### config.mk
export PLATFORM = asap7
export DESIGN_NAME = axi4_lite_cmd_master_flat
export DESIGN_NICKNAME = d
export VERILOG_FILES = /design/src/rtl/axi4_lite_if.sv /design/src/rtl/axi4_lite_cmd_master.sv /design/src/flat_wrapper.sv
export SDC_FILE = /design/constraint.sdc
export NUM_CORES = 1
export LEC_CHECK = 0
export BUFFER_PORTS_ARGS = -buffer_cell BUFx4_ASAP7_75t_R
export CAP_MARGIN = 15
export CORE_MARGIN = 1
export CORE_UTILIZATION = 40
export CORNER = BC
export CTS_CLUSTER_SIZE = 40
export DETAILED_ROUTE_END_ITERATION = 10
export PLACE_DENSITY = 0.67
export SETUP_SLACK_MARGIN = 15.0
export SYNTH_ARGS = -nofsm -noshare
export SYNTH_HDL_FRONTEND = slang
export SYNTH_SLANG_ARGS = --single-unit
export TNS_END_PERCENT = 50
### constraint.sdc
# times in ps, capacitances in fF
create_clock -name clk -period 510 [get_ports clk]
set_input_delay 51 -clock clk [delete_from_list [all_inputs] [get_ports clk]]
set_output_delay 51 -clock clk [all_outputs]
set_load 10 [all_outputs]
### src/rtl/axi4_lite_if.sv
// AXI4-Lite bus bundle: single-beat address/data channels with valid/ready.
// clk/rst_n travel with the bus for slaves; the command master runs from its own clock and reset.
interface axi4_lite_if (
   input logic clk,
   input logic rst_n
);
   logic        awvalid;
   logic        awready;
   logic [31:0] awaddr;
   logic        wvalid;
   logic        wready;
   logic [31:0] wdata;
   logic [3:0]  wstrb;
   logic        bvalid;
   logic        bready;
   logic [1:0]  bresp;
   logic        arvalid;
   logic        arready;
   logic [31:0] araddr;
   logic        rvalid;
   logic        rready;
   logic [31:0] rdata;
   logic [1:0]  rresp;

   modport master (
      output awvalid, awaddr, wvalid, wdata, wstrb, bready, arvalid, araddr, rready,
      input  awready, wready, bvalid, bresp, arready, rvalid, rdata, rresp
   );

   modport slave (
      input  clk, rst_n,
      input  awvalid, awaddr, wvalid, wdata, wstrb, bready, arvalid, araddr, rready,
      output awready, wready, bvalid, bresp, arready, rvalid, rdata, rresp
   );
endinterface

### src/rtl/axi4_lite_cmd_master.sv
// Single-outstanding AXI4-Lite master turning cmd requests into rsp completions; 3 cycles min latency.
// cmd_ready only in IDLE; a held-off rsp_ready parks the FSM in RSP with completion fields frozen.
module axi4_lite_cmd_master #(
   parameter int CNT_W = 16
) (
   input  logic             clk,
   input  logic             rst,
   input  logic             cmd_valid,
   output logic             cmd_ready,
   input  logic             cmd_write,
   input  logic [31:0]      cmd_addr,
   input  logic [31:0]      cmd_wdata,
   input  logic [3:0]       cmd_wstrb,
   output logic             rsp_valid,
   input  logic             rsp_ready,
   output logic             rsp_write,
   output logic [31:0]      rsp_rdata,
   output logic [1:0]       rsp_resp,
   output logic [CNT_W-1:0] wr_count,
   output logic [CNT_W-1:0] rd_count,
   output logic [CNT_W-1:0] err_count,
   axi4_lite_if.master      axi_bus
);
   typedef enum logic [2:0] {IDLE, WR_AW_W, WR_B, RD_AR, RD_R, RSP} state_t;

   state_t      state;
   state_t      state_nxt;
   logic        awvalid_q;
   logic        wvalid_q;
   logic        arvalid_q;
   logic [31:0] addr_q;
   logic [31:0] wdata_q;
   logic [3:0]  wstrb_q;
   logic        cmd_hs;
   logic        aw_hs;
   logic        w_hs;
   logic        b_hs;
   logic        ar_hs;
   logic        r_hs;
   logic        rsp_hs;

   assign cmd_ready = (state == IDLE) && !rst;
   assign rsp_valid = (state == RSP);
   assign cmd_hs    = cmd_valid && cmd_ready;
   assign aw_hs     = awvalid_q && axi_bus.awready;
   assign w_hs      = wvalid_q && axi_bus.wready;
   assign b_hs      = axi_bus.bvalid && axi_bus.bready;
   assign ar_hs     = arvalid_q && axi_bus.arready;
   assign r_hs      = axi_bus.rvalid && axi_bus.rready;
   assign rsp_hs    = rsp_valid && rsp_ready;

   assign axi_bus.awvalid = awvalid_q;
   assign axi_bus.awaddr  = addr_q;
   assign axi_bus.wvalid  = wvalid_q;
   assign axi_bus.wdata   = wdata_q;
   assign axi_bus.wstrb   = wstrb_q;
   assign axi_bus.bready  = (state == WR_B);
   assign axi_bus.arvalid = arvalid_q;
   assign axi_bus.araddr  = addr_q;
   assign axi_bus.rready  = (state == RD_R);

   always_ff @(posedge clk or posedge rst) begin
      if (rst) state <= IDLE;
      else     state <= state_nxt;
   end

   always_comb begin
      state_nxt = state;
      case (state)
         IDLE:    if (cmd_valid) state_nxt = cmd_write ? WR_AW_W : RD_AR;
         // A channel counts as done once its valid has dropped or it handshakes this cycle.
         WR_AW_W: if ((!awvalid_q || aw_hs) && (!wvalid_q || w_hs)) state_nxt = WR_B;
         WR_B:    if (b_hs) state_nxt = RSP;
         RD_AR:   if (ar_hs) state_nxt = RD_R;
         RD_R:    if (r_hs) state_nxt = RSP;
         RSP:     if (rsp_ready) state_nxt = IDLE;
         default: state_nxt = IDLE;
      endcase
   end

   always_ff @(posedge clk or posedge rst) begin
      if (rst) begin
         awvalid_q <= 1'b0;
         wvalid_q  <= 1'b0;
         arvalid_q <= 1'b0;
         addr_q    <= '0;
         wdata_q   <= '0;
         wstrb_q   <= '0;
         rsp_write <= 1'b0;
         rsp_rdata <= '0;
         rsp_resp  <= '0;
         wr_count  <= '0;
         rd_count  <= '0;
         err_count <= '0;
      end else begin
         if (cmd_hs) begin
            addr_q <= cmd_addr;
            if (cmd_write) begin
               wdata_q   <= cmd_wdata;
               wstrb_q   <= cmd_wstrb;
               awvalid_q <= 1'b1;
               wvalid_q  <= 1'b1;
            end else begin
               arvalid_q <= 1'b1;
            end
         end
         if (aw_hs) awvalid_q <= 1'b0;
         if (w_hs)  wvalid_q  <= 1'b0;
         if (ar_hs) arvalid_q <= 1'b0;
         if (b_hs) begin
            rsp_write <= 1'b1;
            rsp_rdata <= '0;
            rsp_resp  <= axi_bus.bresp;
         end
         if (r_hs) begin
            rsp_write <= 1'b0;
            rsp_rdata <= axi_bus.rdata;
            rsp_resp  <= axi_bus.rresp;
         end
         // Statistics move only when the requester actually takes the completion.
         if (rsp_hs) begin
            if (rsp_write) wr_count <= wr_count + 1'b1;
            else           rd_count <= rd_count + 1'b1;
            if (rsp_resp != 2'b00) err_count <= err_count + 1'b1;
         end
      end
   end
endmodule

### src/flat_wrapper.sv
// flat-port wrapper written by rule: the top's interface ports become plain ports
module axi4_lite_cmd_master_flat 
#(
   parameter int CNT_W = 16
)
  (clk, rst, cmd_valid, cmd_ready, cmd_write, cmd_addr, cmd_wdata, cmd_wstrb, rsp_valid, rsp_ready, rsp_write, rsp_rdata, rsp_resp, wr_count, rd_count, err_count, rst_n, axi_bus_awvalid, axi_bus_awaddr, axi_bus_wvalid, axi_bus_wdata, axi_bus_wstrb, axi_bus_bready, axi_bus_arvalid, axi_bus_araddr, axi_bus_rready, axi_bus_awready, axi_bus_wready, axi_bus_bvalid, axi_bus_bresp, axi_bus_arready, axi_bus_rvalid, axi_bus_rdata, axi_bus_rresp);
  axi4_lite_if axi_bus_i (.clk(clk), .rst_n(rst_n));
  input  logic clk;
  input  logic rst;
  input  logic cmd_valid;
  output logic cmd_ready;
  input  logic cmd_write;
  input  logic [31:0] cmd_addr;
  input  logic [31:0] cmd_wdata;
  input  logic [3:0] cmd_wstrb;
  output logic rsp_valid;
  input  logic rsp_ready;
  output logic rsp_write;
  output logic [31:0] rsp_rdata;
  output logic [1:0] rsp_resp;
  output logic [CNT_W-1:0] wr_count;
  output logic [CNT_W-1:0] rd_count;
  output logic [CNT_W-1:0] err_count;
  input wire logic rst_n;
  output wire logic [$bits(axi_bus_i.awvalid)-1:0] axi_bus_awvalid;
  output wire logic [$bits(axi_bus_i.awaddr)-1:0] axi_bus_awaddr;
  output wire logic [$bits(axi_bus_i.wvalid)-1:0] axi_bus_wvalid;
  output wire logic [$bits(axi_bus_i.wdata)-1:0] axi_bus_wdata;
  output wire logic [$bits(axi_bus_i.wstrb)-1:0] axi_bus_wstrb;
  output wire logic [$bits(axi_bus_i.bready)-1:0] axi_bus_bready;
  output wire logic [$bits(axi_bus_i.arvalid)-1:0] axi_bus_arvalid;
  output wire logic [$bits(axi_bus_i.araddr)-1:0] axi_bus_araddr;
  output wire logic [$bits(axi_bus_i.rready)-1:0] axi_bus_rready;
  input wire logic [$bits(axi_bus_i.awready)-1:0] axi_bus_awready;
  input wire logic [$bits(axi_bus_i.wready)-1:0] axi_bus_wready;
  input wire logic [$bits(axi_bus_i.bvalid)-1:0] axi_bus_bvalid;
  input wire logic [$bits(axi_bus_i.bresp)-1:0] axi_bus_bresp;
  input wire logic [$bits(axi_bus_i.arready)-1:0] axi_bus_arready;
  input wire logic [$bits(axi_bus_i.rvalid)-1:0] axi_bus_rvalid;
  input wire logic [$bits(axi_bus_i.rdata)-1:0] axi_bus_rdata;
  input wire logic [$bits(axi_bus_i.rresp)-1:0] axi_bus_rresp;
  assign axi_bus_awvalid = axi_bus_i.awvalid;
  assign axi_bus_awaddr = axi_bus_i.awaddr;
  assign axi_bus_wvalid = axi_bus_i.wvalid;
  assign axi_bus_wdata = axi_bus_i.wdata;
  assign axi_bus_wstrb = axi_bus_i.wstrb;
  assign axi_bus_bready = axi_bus_i.bready;
  assign axi_bus_arvalid = axi_bus_i.arvalid;
  assign axi_bus_araddr = axi_bus_i.araddr;
  assign axi_bus_rready = axi_bus_i.rready;
  assign axi_bus_i.awready = axi_bus_awready;
  assign axi_bus_i.wready = axi_bus_wready;
  assign axi_bus_i.bvalid = axi_bus_bvalid;
  assign axi_bus_i.bresp = axi_bus_bresp;
  assign axi_bus_i.arready = axi_bus_arready;
  assign axi_bus_i.rvalid = axi_bus_rvalid;
  assign axi_bus_i.rdata = axi_bus_rdata;
  assign axi_bus_i.rresp = axi_bus_rresp;
  axi4_lite_cmd_master #(.CNT_W(CNT_W)) u_core (.clk(clk), .rst(rst), .cmd_valid(cmd_valid), .cmd_ready(cmd_ready), .cmd_write(cmd_write), .cmd_addr(cmd_addr), .cmd_wdata(cmd_wdata), .cmd_wstrb(cmd_wstrb), .rsp_valid(rsp_valid), .rsp_ready(rsp_ready), .rsp_write(rsp_write), .rsp_rdata(rsp_rdata), .rsp_resp(rsp_resp), .wr_count(wr_count), .rd_count(rd_count), .err_count(err_count), .axi_bus(axi_bus_i));
endmodule
Yosys cells after proc, flatten, opt, wreduce, memory -nomap -nowiden
Cells that the tools add are included.
{ "word_totals": {"reg_bits": 157, "input_bits": 115, "output_inout_bits": 190, "elab_cells": 80} }
{ "classes": {"addsub": 3, "eq_ne": 12, "muxes": 21, "bitwise_logic": 1, "n_reduce_logical": 30} }
{ "op_table": {"columns": ["cell", "n"], "rows": [
  ["32-bit two-way mux", 2],
  ["16-bit by 1-bit adder with 16-bit output, second input constant", 3],
  ["3-bit two-way mux", 6],
  ["3-bit case mux with 6 select lines", 1],
  ["2-bit AND reduction", 7],
  ["2-bit nonzero test", 7],
  ["1-bit logical AND", 9],
  ["1-bit two-way mux", 9],
  ["2-bit inequality test, second input constant", 4],
  ["3-bit by 2-bit equality test with 1-bit output, second input constant", 2],
  ["3-bit equality test, second input constant", 2],
  ["2-bit two-way mux", 3],
  ["2-bit by 1-bit inequality test with 1-bit output, second input constant", 3],
  ["6-bit AND reduction", 1],
  ["3-bit by 1-bit equality test with 1-bit output, second input constant", 1],
  ["1-bit logical NOT", 3],
  ["3-bit logical NOT", 1],
  ["1-bit logical OR", 2],
  ["1-bit inverter", 1]
]} }

Depth between registers and ports, before layout
Gate-level depths: netlist of the first run.
{ "depth": {"word_depth": 5, "ltp_mapped": 8} }

Least setup slack after synthesis of the first run
No wires, ideal clock.
{ "synth_timing": {"path_kind": "input to output", "start": "in rst", "end": "out cmd_ready", "arrival_ps": 464.4, "required_ps": 459.0, "slack_ps": -5.4, "path_stages": 2, "n_path_buf": 0, "cell_sequence": "INVx1 > AND4x1"} }
{ "synth_via": {"elab_chain_len": 2} }
{ "synth_lines": {"columns": ["element", "line", "rtl"], "rows": [
  ["from (decl)", "flat_wrapper.sv:9", "input logic rst;"],
  ["1-bit logical NOT", "axi4_lite_cmd_master.sv:42", "assign cmd_ready = (state == IDLE) && !rst;"],
  ["1-bit logical AND", "axi4_lite_cmd_master.sv:42", null],
  ["to (decl)", "flat_wrapper.sv:11", "output logic cmd_ready;"]
]} }
No other way between the ends.

Worst setup path in the final report of the first run
{ "layout_timing": {"start": "reg u_core.state[0]", "end": "reg u_core.wdata_q[24] (netlist: u_core.axi_bus.wdata[24])"} }
{ "layout_via": {"elab_chain_len": 4} }
{ "layout_lines": {"columns": ["element", "line", "rtl"], "rows": [
  ["from (decl)", "axi4_lite_cmd_master.sv:26", "state_t state;"],
  ["from (signal assigned)", "axi4_lite_cmd_master.sv:64", "else state <= state_nxt;"],
  ["3-bit logical NOT", "axi4_lite_cmd_master.sv:42", null],
  ["1-bit logical AND", "axi4_lite_cmd_master.sv:42", null],
  ["1-bit logical AND", "axi4_lite_cmd_master.sv:44", "assign cmd_hs = cmd_valid && cmd_ready;"],
  ["2-bit AND reduction (no source line)", null, null],
  ["to (signal assigned)", "axi4_lite_cmd_master.sv:99", "wdata_q <= cmd_wdata;"],
  ["to (decl)", "axi4_lite_cmd_master.sv:32", "logic [31:0] wdata_q;"]
]} }
No other way between the ends.
A chain may end at the register's enable or synchronous reset.

==> flow_metrics.tcl, run 1 <==
set metrics [dict create \
    grt-ovfl-total 0 \
    ant_nets 0 \
    fin_nets 1238 \
    r2r-start "u_core.state[0]" \
    grt_pass1_vias 7256 \
    cts_hold_buf 1 \
    total_power_w 0.00305 \
    cts_buffer_depth 2 \
    synth_cell_types 28 \
    die_w_um 18.2 \
    initial_core_util_pct 40.9 \
    min_to "u_core.rsp_rdata[3]" \
    antennaDiodeCount 0 \
    drt_iter0_markers 137 \
    die-area_um2 333 \
    ys_seq_area_share_pct 56.4 \
    clock-sinks 157 \
    crit_fanout 58 \
    path_clk_slew_ps 14 \
    hold_viol 0 \
    status "finished clean" \
    cts_made_buffers 17 \
    synthArstFlopShare_pct 100 \
    max_slew.worst_pin.slew_ps 190 \
    drtPass1Iterations 4 \
    min_path_cells 2 \
    p_leak_nw 75.5 \
    postCtsSetupBuffers 0 \
    ys.flop_type "DFFASRHQNx1" \
    layout_common_cells "BUFx4 (304), INVx1 (161), DFFASRHQNx1 (157), TIEHIx1 (157), OA21x2 (74)" \
    ff_latch_area_um2 59.5 \
    portBuffers 303 \
    ctsHtreeMaxLevel 4 \
    cts_root_buf "BUFx4" \
    worstSetupPathType "reg2reg" \
    reg2reg_to "u_core.axi_bus.wdata[24]" \
    grt_pass1_wl_um 3820 \
    syn_inst 706 \
    ioPinCount 305 \
    drive_gt1_share_pct 42.0 \
    syn_area_per_cell_um2 0.149 \
    crit_required_ps 568 \
    grt_max_degree 84 \
    fmax_mhz 3250 \
    rsz0062_at_grt "no" \
    wl_per_cell_um 1.96 \
    drc 0 \
    cts-resized-gates 0 \
    cp-end-kind "flip-flop" \
    gp_congestion 0.559 \
    arrival_ps 365 \
    rows 59 \
    syn_area_um2 106 \
    finalCritPeriodShare_pct 60.3 \
    die_h_um 18.2 \
    finClkSkew_ps 6.45 \
    setup_viol 0 \
    num-fill-cells 1396 \
    final_common_cell "BUFx4" \
    multi_input_area_um2 33.8 \
    worstSkewPairLatency_ps 64 \
    start_kind "flip-flop" \
    hold_class "in2reg" \
    p_per_area_nw_per_um2 20500 \
    min_period_ps 308 \
    ys_seq_elements 157 \
    core_area_um2 258 \
    slew_headroom_pct 40.6 \
    grt_use_total_pct 8.85 \
    vias_per_cell 6.21 \
    min_from "axi_bus_rdata[3]" \
    cts_tree "built" \
    ff2ff_setup_slack_ps 202 \
    reg2regPathDepth 5 \
    report.final.slew_viol_count 0 \
    yosysWarningCount 1 \
    place_hpwl_um 1850 \
    vias 7787 \
    irDropWorstVdd_v 0.00524 \
    areaGrowthSynthToFinish_pct 40.7 \
    drt-total-wl_um 2460 \
    fin_setup_tns_ps 0 \
    maxCapViolations 0 \
]
## sequential cells by signal, summed over array words and instances (netlist names), 2 cells and up
register and count:
u_core.state 3, u_core.err_count 16, u_core.axi_bus.araddr 32, u_core.rsp_rdata 32, u_core.rsp_resp 2, u_core.axi_bus.wdata 32
u_core.axi_bus.wstrb 4, u_core.wr_count 16, u_core.rd_count 16
## cell usage after synthesis, types with 2 or more instances
cell type / number / area share, %
AO21x1: 5 / 0.41
OR3x1: 54 / 4.5
INVx1: 162 / 6.7
OR2x2: 8 / 0.66
AO32x1: 32 / 3.5
OAI21x1: 11 / 1.2
OR5x1: 10 / 1.1
AO221x1: 3 / 0.41
AND2x2: 13 / 1.1
BUFx3: 3 / 0.25
DFFASRHQNx1: 157 / 56
AND4x1: 2 / 0.19
NAND2x1: 38 / 3.2
BUFx2: 63 / 4.4
OA21x2: 74 / 7.2
NOR2x1: 10 / 0.83
XNOR2x1: 3 / 0.50
OR4x1: 13 / 1.3
XNOR2x2: 34 / 5.2
AND3x1: 3 / 0.25
## area by class of cell
type                    count  area share, %
inverters                 163           4.86
repair buffers            309           21.4
tie cells                 157           4.62
multi-input cells         318           22.8
flip-flops and latches    157           40.1
clock buffers              20           2.59
clock inverters            12           1.40
well taps                 118           2.32
## report_power, final
part	switching, W	internal (W)	total (W)
clock	0.000205	0.000228	0.000433
combinational	0.00114	0.000649	0.00178
sequential	0.000120	0.000708	0.000828
## per-stage QoR
step | setup WS (ps) | instances | hold WS (ps) | instance area (µm²) | utilization [%]
2_1_floorplan | 173 | 862 | 40.4 | 112 | -
3_3_place_gp | 203 | 1220 | 41.8 | 142 | 55.1
3_5_place_dp | 199 | 1220 | 42.4 | 142 | 55.1
4_1_cts | 196 | 1253 | 5.17 | 148 | 57.4
5_1_grt | 188 | 1254 | 1.73 | 148 | 57.5
6_report | 202 | 1254 | 4.30 | 148 | 57.5
## critical path, stage by stage, from the launching register on
cell,delay (ps)
DFFASRHQNx1,72
NAND2x1,20
OR4x2,75
BUFx3,66
OR3x1,32
OA21x2,14
## how the worst max path moves through the flow
stage	from	to	slack, ps
6_report	u_core.state[0]	u_core.axi_bus.wdata[24]	202
3_5_place_dp	u_core.state[0]	u_core.axi_bus.araddr[24]	199
4_1_cts	u_core.state[0]	u_core.axi_bus.araddr[20]	196
3_3_place_gp	u_core.state[0]	u_core.axi_bus.araddr[19]	203
2_1_floorplan	rst	cmd_ready	173
5_1_grt	u_core.state[0]	u_core.axi_bus.araddr[28]	188
## layer usage
layer | wire [µm] | vias to the layer above | GRT usage [%]
M7 | 0 | - | 0
M6 | 0 | 0 | 0
M5 | 191 | 0 | 4.60
M4 | 302 | 186 | 5.29
M3 | 1080 | 527 | 15.6
M2 | 890 | 4181 | 18.8
M1 | - | 2893 | -
## kinds of logic after synthesis
family                 synth area share, %
AND/OR/NAND/NOR                       13.1
flip-flops                            56.4
buffers and inverters                 11.6
other                               0.0415
AO/OA/AOI/OAI                         13.2
XOR/XNOR                              5.67
Power figures use the tool's default switching activity.
==> run 2, diff against run 1 <==
- PLACE_DENSITY: 0.67 -> 0.7
- clock period: 510 -> 266 ps (I/O delays scaled with it)
==> flow_metrics.tcl, run 2 (synthesis results as in run 1) <==
set metrics [dict create \
    clock-sinks 157 \
    areaGrowthSynthToFinish_pct 52.8 \
    arrival_ps 305 \
    wl_per_cell_um 1.81 \
    drt-total-wl_um 2610 \
    ctsHtreeMaxLevel 4 \
    status "finished clean" \
    setup_viol 0 \
    crit_fanout 101 \
    initial_core_util_pct 40.9 \
    gp_congestion 0.555 \
    multi_input_area_um2 33.8 \
    grt_max_degree 102 \
    layout_common_cells "BUFx4 (303), BUFx2 (183), INVx1 (161)" \
    min_period_ps 257 \
    ff2ff_setup_slack_ps 9 \
    grt_util_m3_pct 18.2 \
    grt_busiest_layer "M2" \
    drtPass1Iterations 4 \
    p_leak_nw 83.9 \
    r2r-start "u_core.state[2]" \
    post_dp_cell_area_um2 143 \
    core_area_um2 258 \
    die_w_um 18.2 \
    path_clk_slew_ps 15 \
    vias_per_cell 6.07 \
    report.final.slew_viol_count 0 \
    grt_use_total_pct 9.35 \
    endpoint "u_core.axi_bus.arvalid" \
    die-area_um2 333 \
    fmax_mhz 3890 \
    final_common_cell "BUFx4" \
    worstSkewPairLatency_ps 64 \
    num-fill-cells 1308 \
    cp-end-kind "flip-flop" \
    finalCritPeriodShare_pct 96.7 \
    start_kind "flip-flop" \
    portBuffers 303 \
    grt_pass1_wl_um 4100 \
    grt-ovfl-total 0 \
    finClkSkew_ps 5.44 \
    place_hpwl_um 1830 \
    cts_buffer_depth 2 \
    hold_class "in2reg" \
    hold_viol 0 \
    cts_root_buf "BUFx4" \
    reg2reg_to "u_core.axi_bus.arvalid" \
    irDropWorstVdd_v 0.0145 \
    crit_required_ps 314 \
    cts_made_buffers 17 \
    max_slew.worst_pin.slew_ps 279 \
    rsz0062_at_grt "yes" \
    vias 8752 \
    drive_gt1_share_pct 50.2 \
    cts_tree "built" \
    startpoint "u_core.state[2]" \
    antennaDiodeCount 0 \
    p_per_area_nw_per_um2 36500 \
    reg2regPathDepth 7 \
    use_m2_pct 19.3 \
    maxCapViolations 0 \
    worstSetupPathType "reg2reg" \
    drc 0 \
    ff_latch_area_um2 59.5 \
    slew_headroom_pct 12.9 \
    grt_pass1_vias 8304 \
    ant_nets 0 \
    final_area_um2 161 \
    ioPinCount 305 \
    fin_nets 1427 \
    fin_setup_tns_ps 0 \
    rows 59 \
    m4_usage_pct 5.22 \
    drt_iter0_markers 194 \
    die_h_um 18.2 \
]
## run 2: report_power, final
group | internal [W] | switching [W] | total (W)
registers | 0.00136 | 0.000210 | 0.00157
logic | 0.00132 | 0.00223 | 0.00355
clock network | 0.000389 | 0.000371 | 0.000759
total | 0.00307 | 0.00281 | 0.00588
## run 2: metrics by stage
stage | hold WS (ps) | setup slack, ps | instances | utilization [%] | power, W
3_3_place_gp | 39.2 | 41.0 | 1228 | 55.4 | 0.00504
6_report | 5.07 | 8.71 | 1441 | 62.5 | 0.00588
3_5_place_dp | 39.5 | 40.3 | 1228 | 55.4 | 0.00506
5_1_grt | 1.32 | 14.1 | 1441 | 62.5 | 0.00602
4_1_cts | 1.63 | 16.1 | 1440 | 62.4 | 0.00590
2_1_floorplan | 22.1 | 34.4 | 862 | - | 0.00418
## run 2: how the worst min path moves through the flow
stage | from | end | slack [ps] | cells past startpoint
after global routing | cmd_addr[19] | u_core.axi_bus.araddr[19] | 1 | 4
final | cmd_addr[19] | u_core.axi_bus.araddr[19] | 5 | 4
after detailed placement | axi_bus_arready | u_core.axi_bus.arvalid | 40 | 2
after global placement | axi_bus_arready | u_core.axi_bus.arvalid | 39 | 2
after floorplan | axi_bus_arready | u_core.axi_bus.arvalid | 22 | 1
after CTS | axi_bus_rvalid | u_core.rsp_rdata[18] | 2 | 2
## run 2: final cells by class
type | count | share of cell area, %
tap | 118 | 2.13
clock buffer | 18 | 2.13
multi-input combinational | 318 | 21.0
inverter | 163 | 4.48
timing repair buffer | 498 | 28.3
clock inverter | 12 | 0.805
sequential | 157 | 36.9
tie | 157 | 4.26
## run 2: what timing repair did
action                                 in CTS  in global routing
pin swaps                                   0                  1
hold buffers                              181                  1
endpoints found under the hold margin     129                  3
resized for setup                           3                  4
gates cloned                                0                  0
setup buffers                               1                  0
setup endpoints to repair                   1                  2
## run 2: worst max-delay path, cell delays in order (launching register included)
cell	delay, ps
DFFASRHQNx1	43
BUFx3	17
NAND2x1	11
OR4x2	35
BUFx10	25
OR3x1	43
OAI21x1	6
BUFx2	14
## run 2: routing by layer
layer  wire length (µm)  part of all wire (%)
M7                    0                     0
M4                  311                    12
M5                  149                   5.7
M3                 1250                    48
M6                    0                     0
M2                  896                    34
==> run 3, diff against run 2 <==
- REMOVE_ABC_BUFFERS: default -> 1
==> flow_metrics.tcl, run 3 (synthesis results as in run 1) <==
set metrics [dict create \
    dr_wl_m4_um 282 \
    startpoint "u_core.state[2]" \
    intPower_w 0.00310 \
    path_clk_slew_ps 17 \
    core_area_um2 258 \
    rsz0062_at_grt "no" \
    wl_m3_um 1280 \
    p_leak_nw 85.1 \
    num-fill-cells 1298 \
    report.final.slew_viol_count 0 \
    ff2ff_setup_slack_ps 24 \
    cts_tree "built" \
    wl_per_cell_um 1.84 \
    status "finished clean" \
    fmax_mhz 4130 \
    max_stage_delay_ps 49 \
    wl_m2_um 939 \
    final_area_um2 163 \
    die-area_um2 333 \
    initial_core_util_pct 40.9 \
    drt_iter0_markers 239 \
    pre_cts_slack_ps 43.0 \
    grt-ovfl-total 0 \
    grt_max_degree 83 \
    crit_required_ps 312 \
    setup_slack_ps 24.1 \
    gp_congestion 0.549 \
    min_period_ps 242 \
    layout_common_cells "BUFx4 (303), BUFx2 (184), INVx1 (161)" \
    drtPass1Iterations 4 \
    finClkSkew_ps 5.35 \
    worstSetupPathType "reg2reg" \
    crit_fanout 38 \
    vias_per_cell 6.09 \
    antennaDiodeCount 0 \
    path_delay_family "simple AND/OR/NAND/NOR gates" \
    fin_setup_tns_ps 0 \
    cp-end-kind "flip-flop" \
    combPwrFrac_pct 59.9 \
    finalCritPeriodShare_pct 90.9 \
    ant_nets 0 \
    reg2reg_to "u_core.axi_bus.wdata[1]" \
    total_power_w 0.00595 \
    irDropWorstVdd_v 0.0149 \
    timing.critical_path.slowest_stage_cell "OR4x2" \
    vias 8831 \
    cts_root_buf "BUFx4" \
    slew_headroom_pct 30.2 \
    hold_class "in2async" \
    grt_pass1_wl_um 4210 \
    worstSkewPairLatency_ps 63 \
    drc 0 \
    reg2regPathDepth 7 \
    fin_nets 1435 \
    areaGrowthSynthToFinish_pct 54.7 \
    max_slew.worst_pin.slew_ps 223 \
    switchingPower_w 0.00285 \
    maxCapViolations 0 \
    place_hpwl_um 1870 \
    p_sw_share_pct 47.9 \
    grt_use_total_pct 9.61 \
    clockPowerShare_pct 13.8 \
    clock-sinks 157 \
    endpoint "u_core.axi_bus.wdata[1]" \
    die_w_um 18.2 \
    p_per_area_nw_per_um2 36500 \
    setup_viol 0 \
    path_cells "BUFx3, NAND2x1, OR4x2, OR2x2, INVx1, BUFx6f, OA21x2" \
    ioPinCount 305 \
    die_h_um 18.2 \
    drive_gt1_share_pct 50.6 \
    r2r-start "u_core.state[2]" \
    multi_input_area_um2 33.8 \
    ctsHtreeMaxLevel 4 \
    ff_latch_area_um2 59.5 \
    hold_viol 0 \
    crit_cells 7 \
    grt_pass1_vias 8361 \
    final_common_cell "BUFx4" \
    portBuffers 303 \
    cts_made_buffers 17 \
    seq_power_share_pct 26.2 \
    start_kind "flip-flop" \
    rows 59 \
    post_dp_cell_area_um2 143 \
    critPathBufInv 3 \
    arrival_ps 288 \
    drt-total-wl_um 2670 \
    cts_buffer_depth 2 \
]
run 3: worst min path at each step:
stage / start / end / slack, ps / cells after the start
floorplan: axi_bus_arready / u_core.axi_bus.arvalid / 22 / 1
finish: rst / u_core.wr_count[9] / 0.9 / 4
CTS: axi_bus_rvalid / u_core.rsp_rdata[6] / 1 / 2
detailed placement: axi_bus_arready / u_core.axi_bus.arvalid / 40 / 2
global route: rst / u_core.wr_count[13] / 0.8 / 4
global placement: axi_bus_arready / u_core.axi_bus.arvalid / 39 / 2
run 3: timing repair:
action | 4_1_cts | 5_1_grt
setup endpoints to repair | 1 | 1
hold buffers | 182 | 1
setup buffers | 2 | 1
resized for setup | 4 | 0
endpoints found under the hold margin | 122 | 3
run 3: area by class of cell:
class                   count  area share (%)
clock inverters            13            1.53
flip-flops and latches    157            36.5
repair buffers            506            28.3
tie cells                 157            4.21
clock buffers              19            2.22
multi-input cells         318            20.7
inverters                 163            4.42
well taps                 118            2.11
run 3: metrics by stage:
step / util [%] / hold slack, ps / cells
2_1_floorplan: - / 22.1 / 795
3_3_place_gp: 55.6 / 39.5 / 1233
3_5_place_dp: 55.6 / 39.9 / 1233
4_1_cts: 63.2 / 1.39 / 1449
5_1_grt: 63.2 / 0.817 / 1451
6_report: 63.2 / 0.923 / 1451
run 3: power groups by stage:
| stage | Sequential [W] | Combinational, W | Clock [W] |
|---|---|---|---|
| after floorplan | 0.00159 | 0.00248 | 0 |
| after global placement | 0.00159 | 0.00345 | 0 |
| after detailed placement | 0.00159 | 0.00347 | 0 |
| after CTS | 0.00156 | 0.00357 | 0.000835 |
| after global routing | 0.00158 | 0.00366 | 0.000861 |
| final | 0.00156 | 0.00357 | 0.000824 |
run 3: per-layer routing:
metal	vias up	global-route usage, %	part of all wire [%]
M1	3285	-	-
M2	4721	20.7	35
M3	633	18.7	48
M4	192	3.92	11
M5	0	4.16	6.4
M6	0	0	0
M7	-	0	0
run 3: worst register-to-register path, stage delays in order, from the launching register on:
cell and delay, ps:
DFFASRHQNx1 47, BUFx3 21, NAND2x1 12, OR4x2 49, OR2x2 25, INVx1 8
BUFx6f 18, OA21x2 45
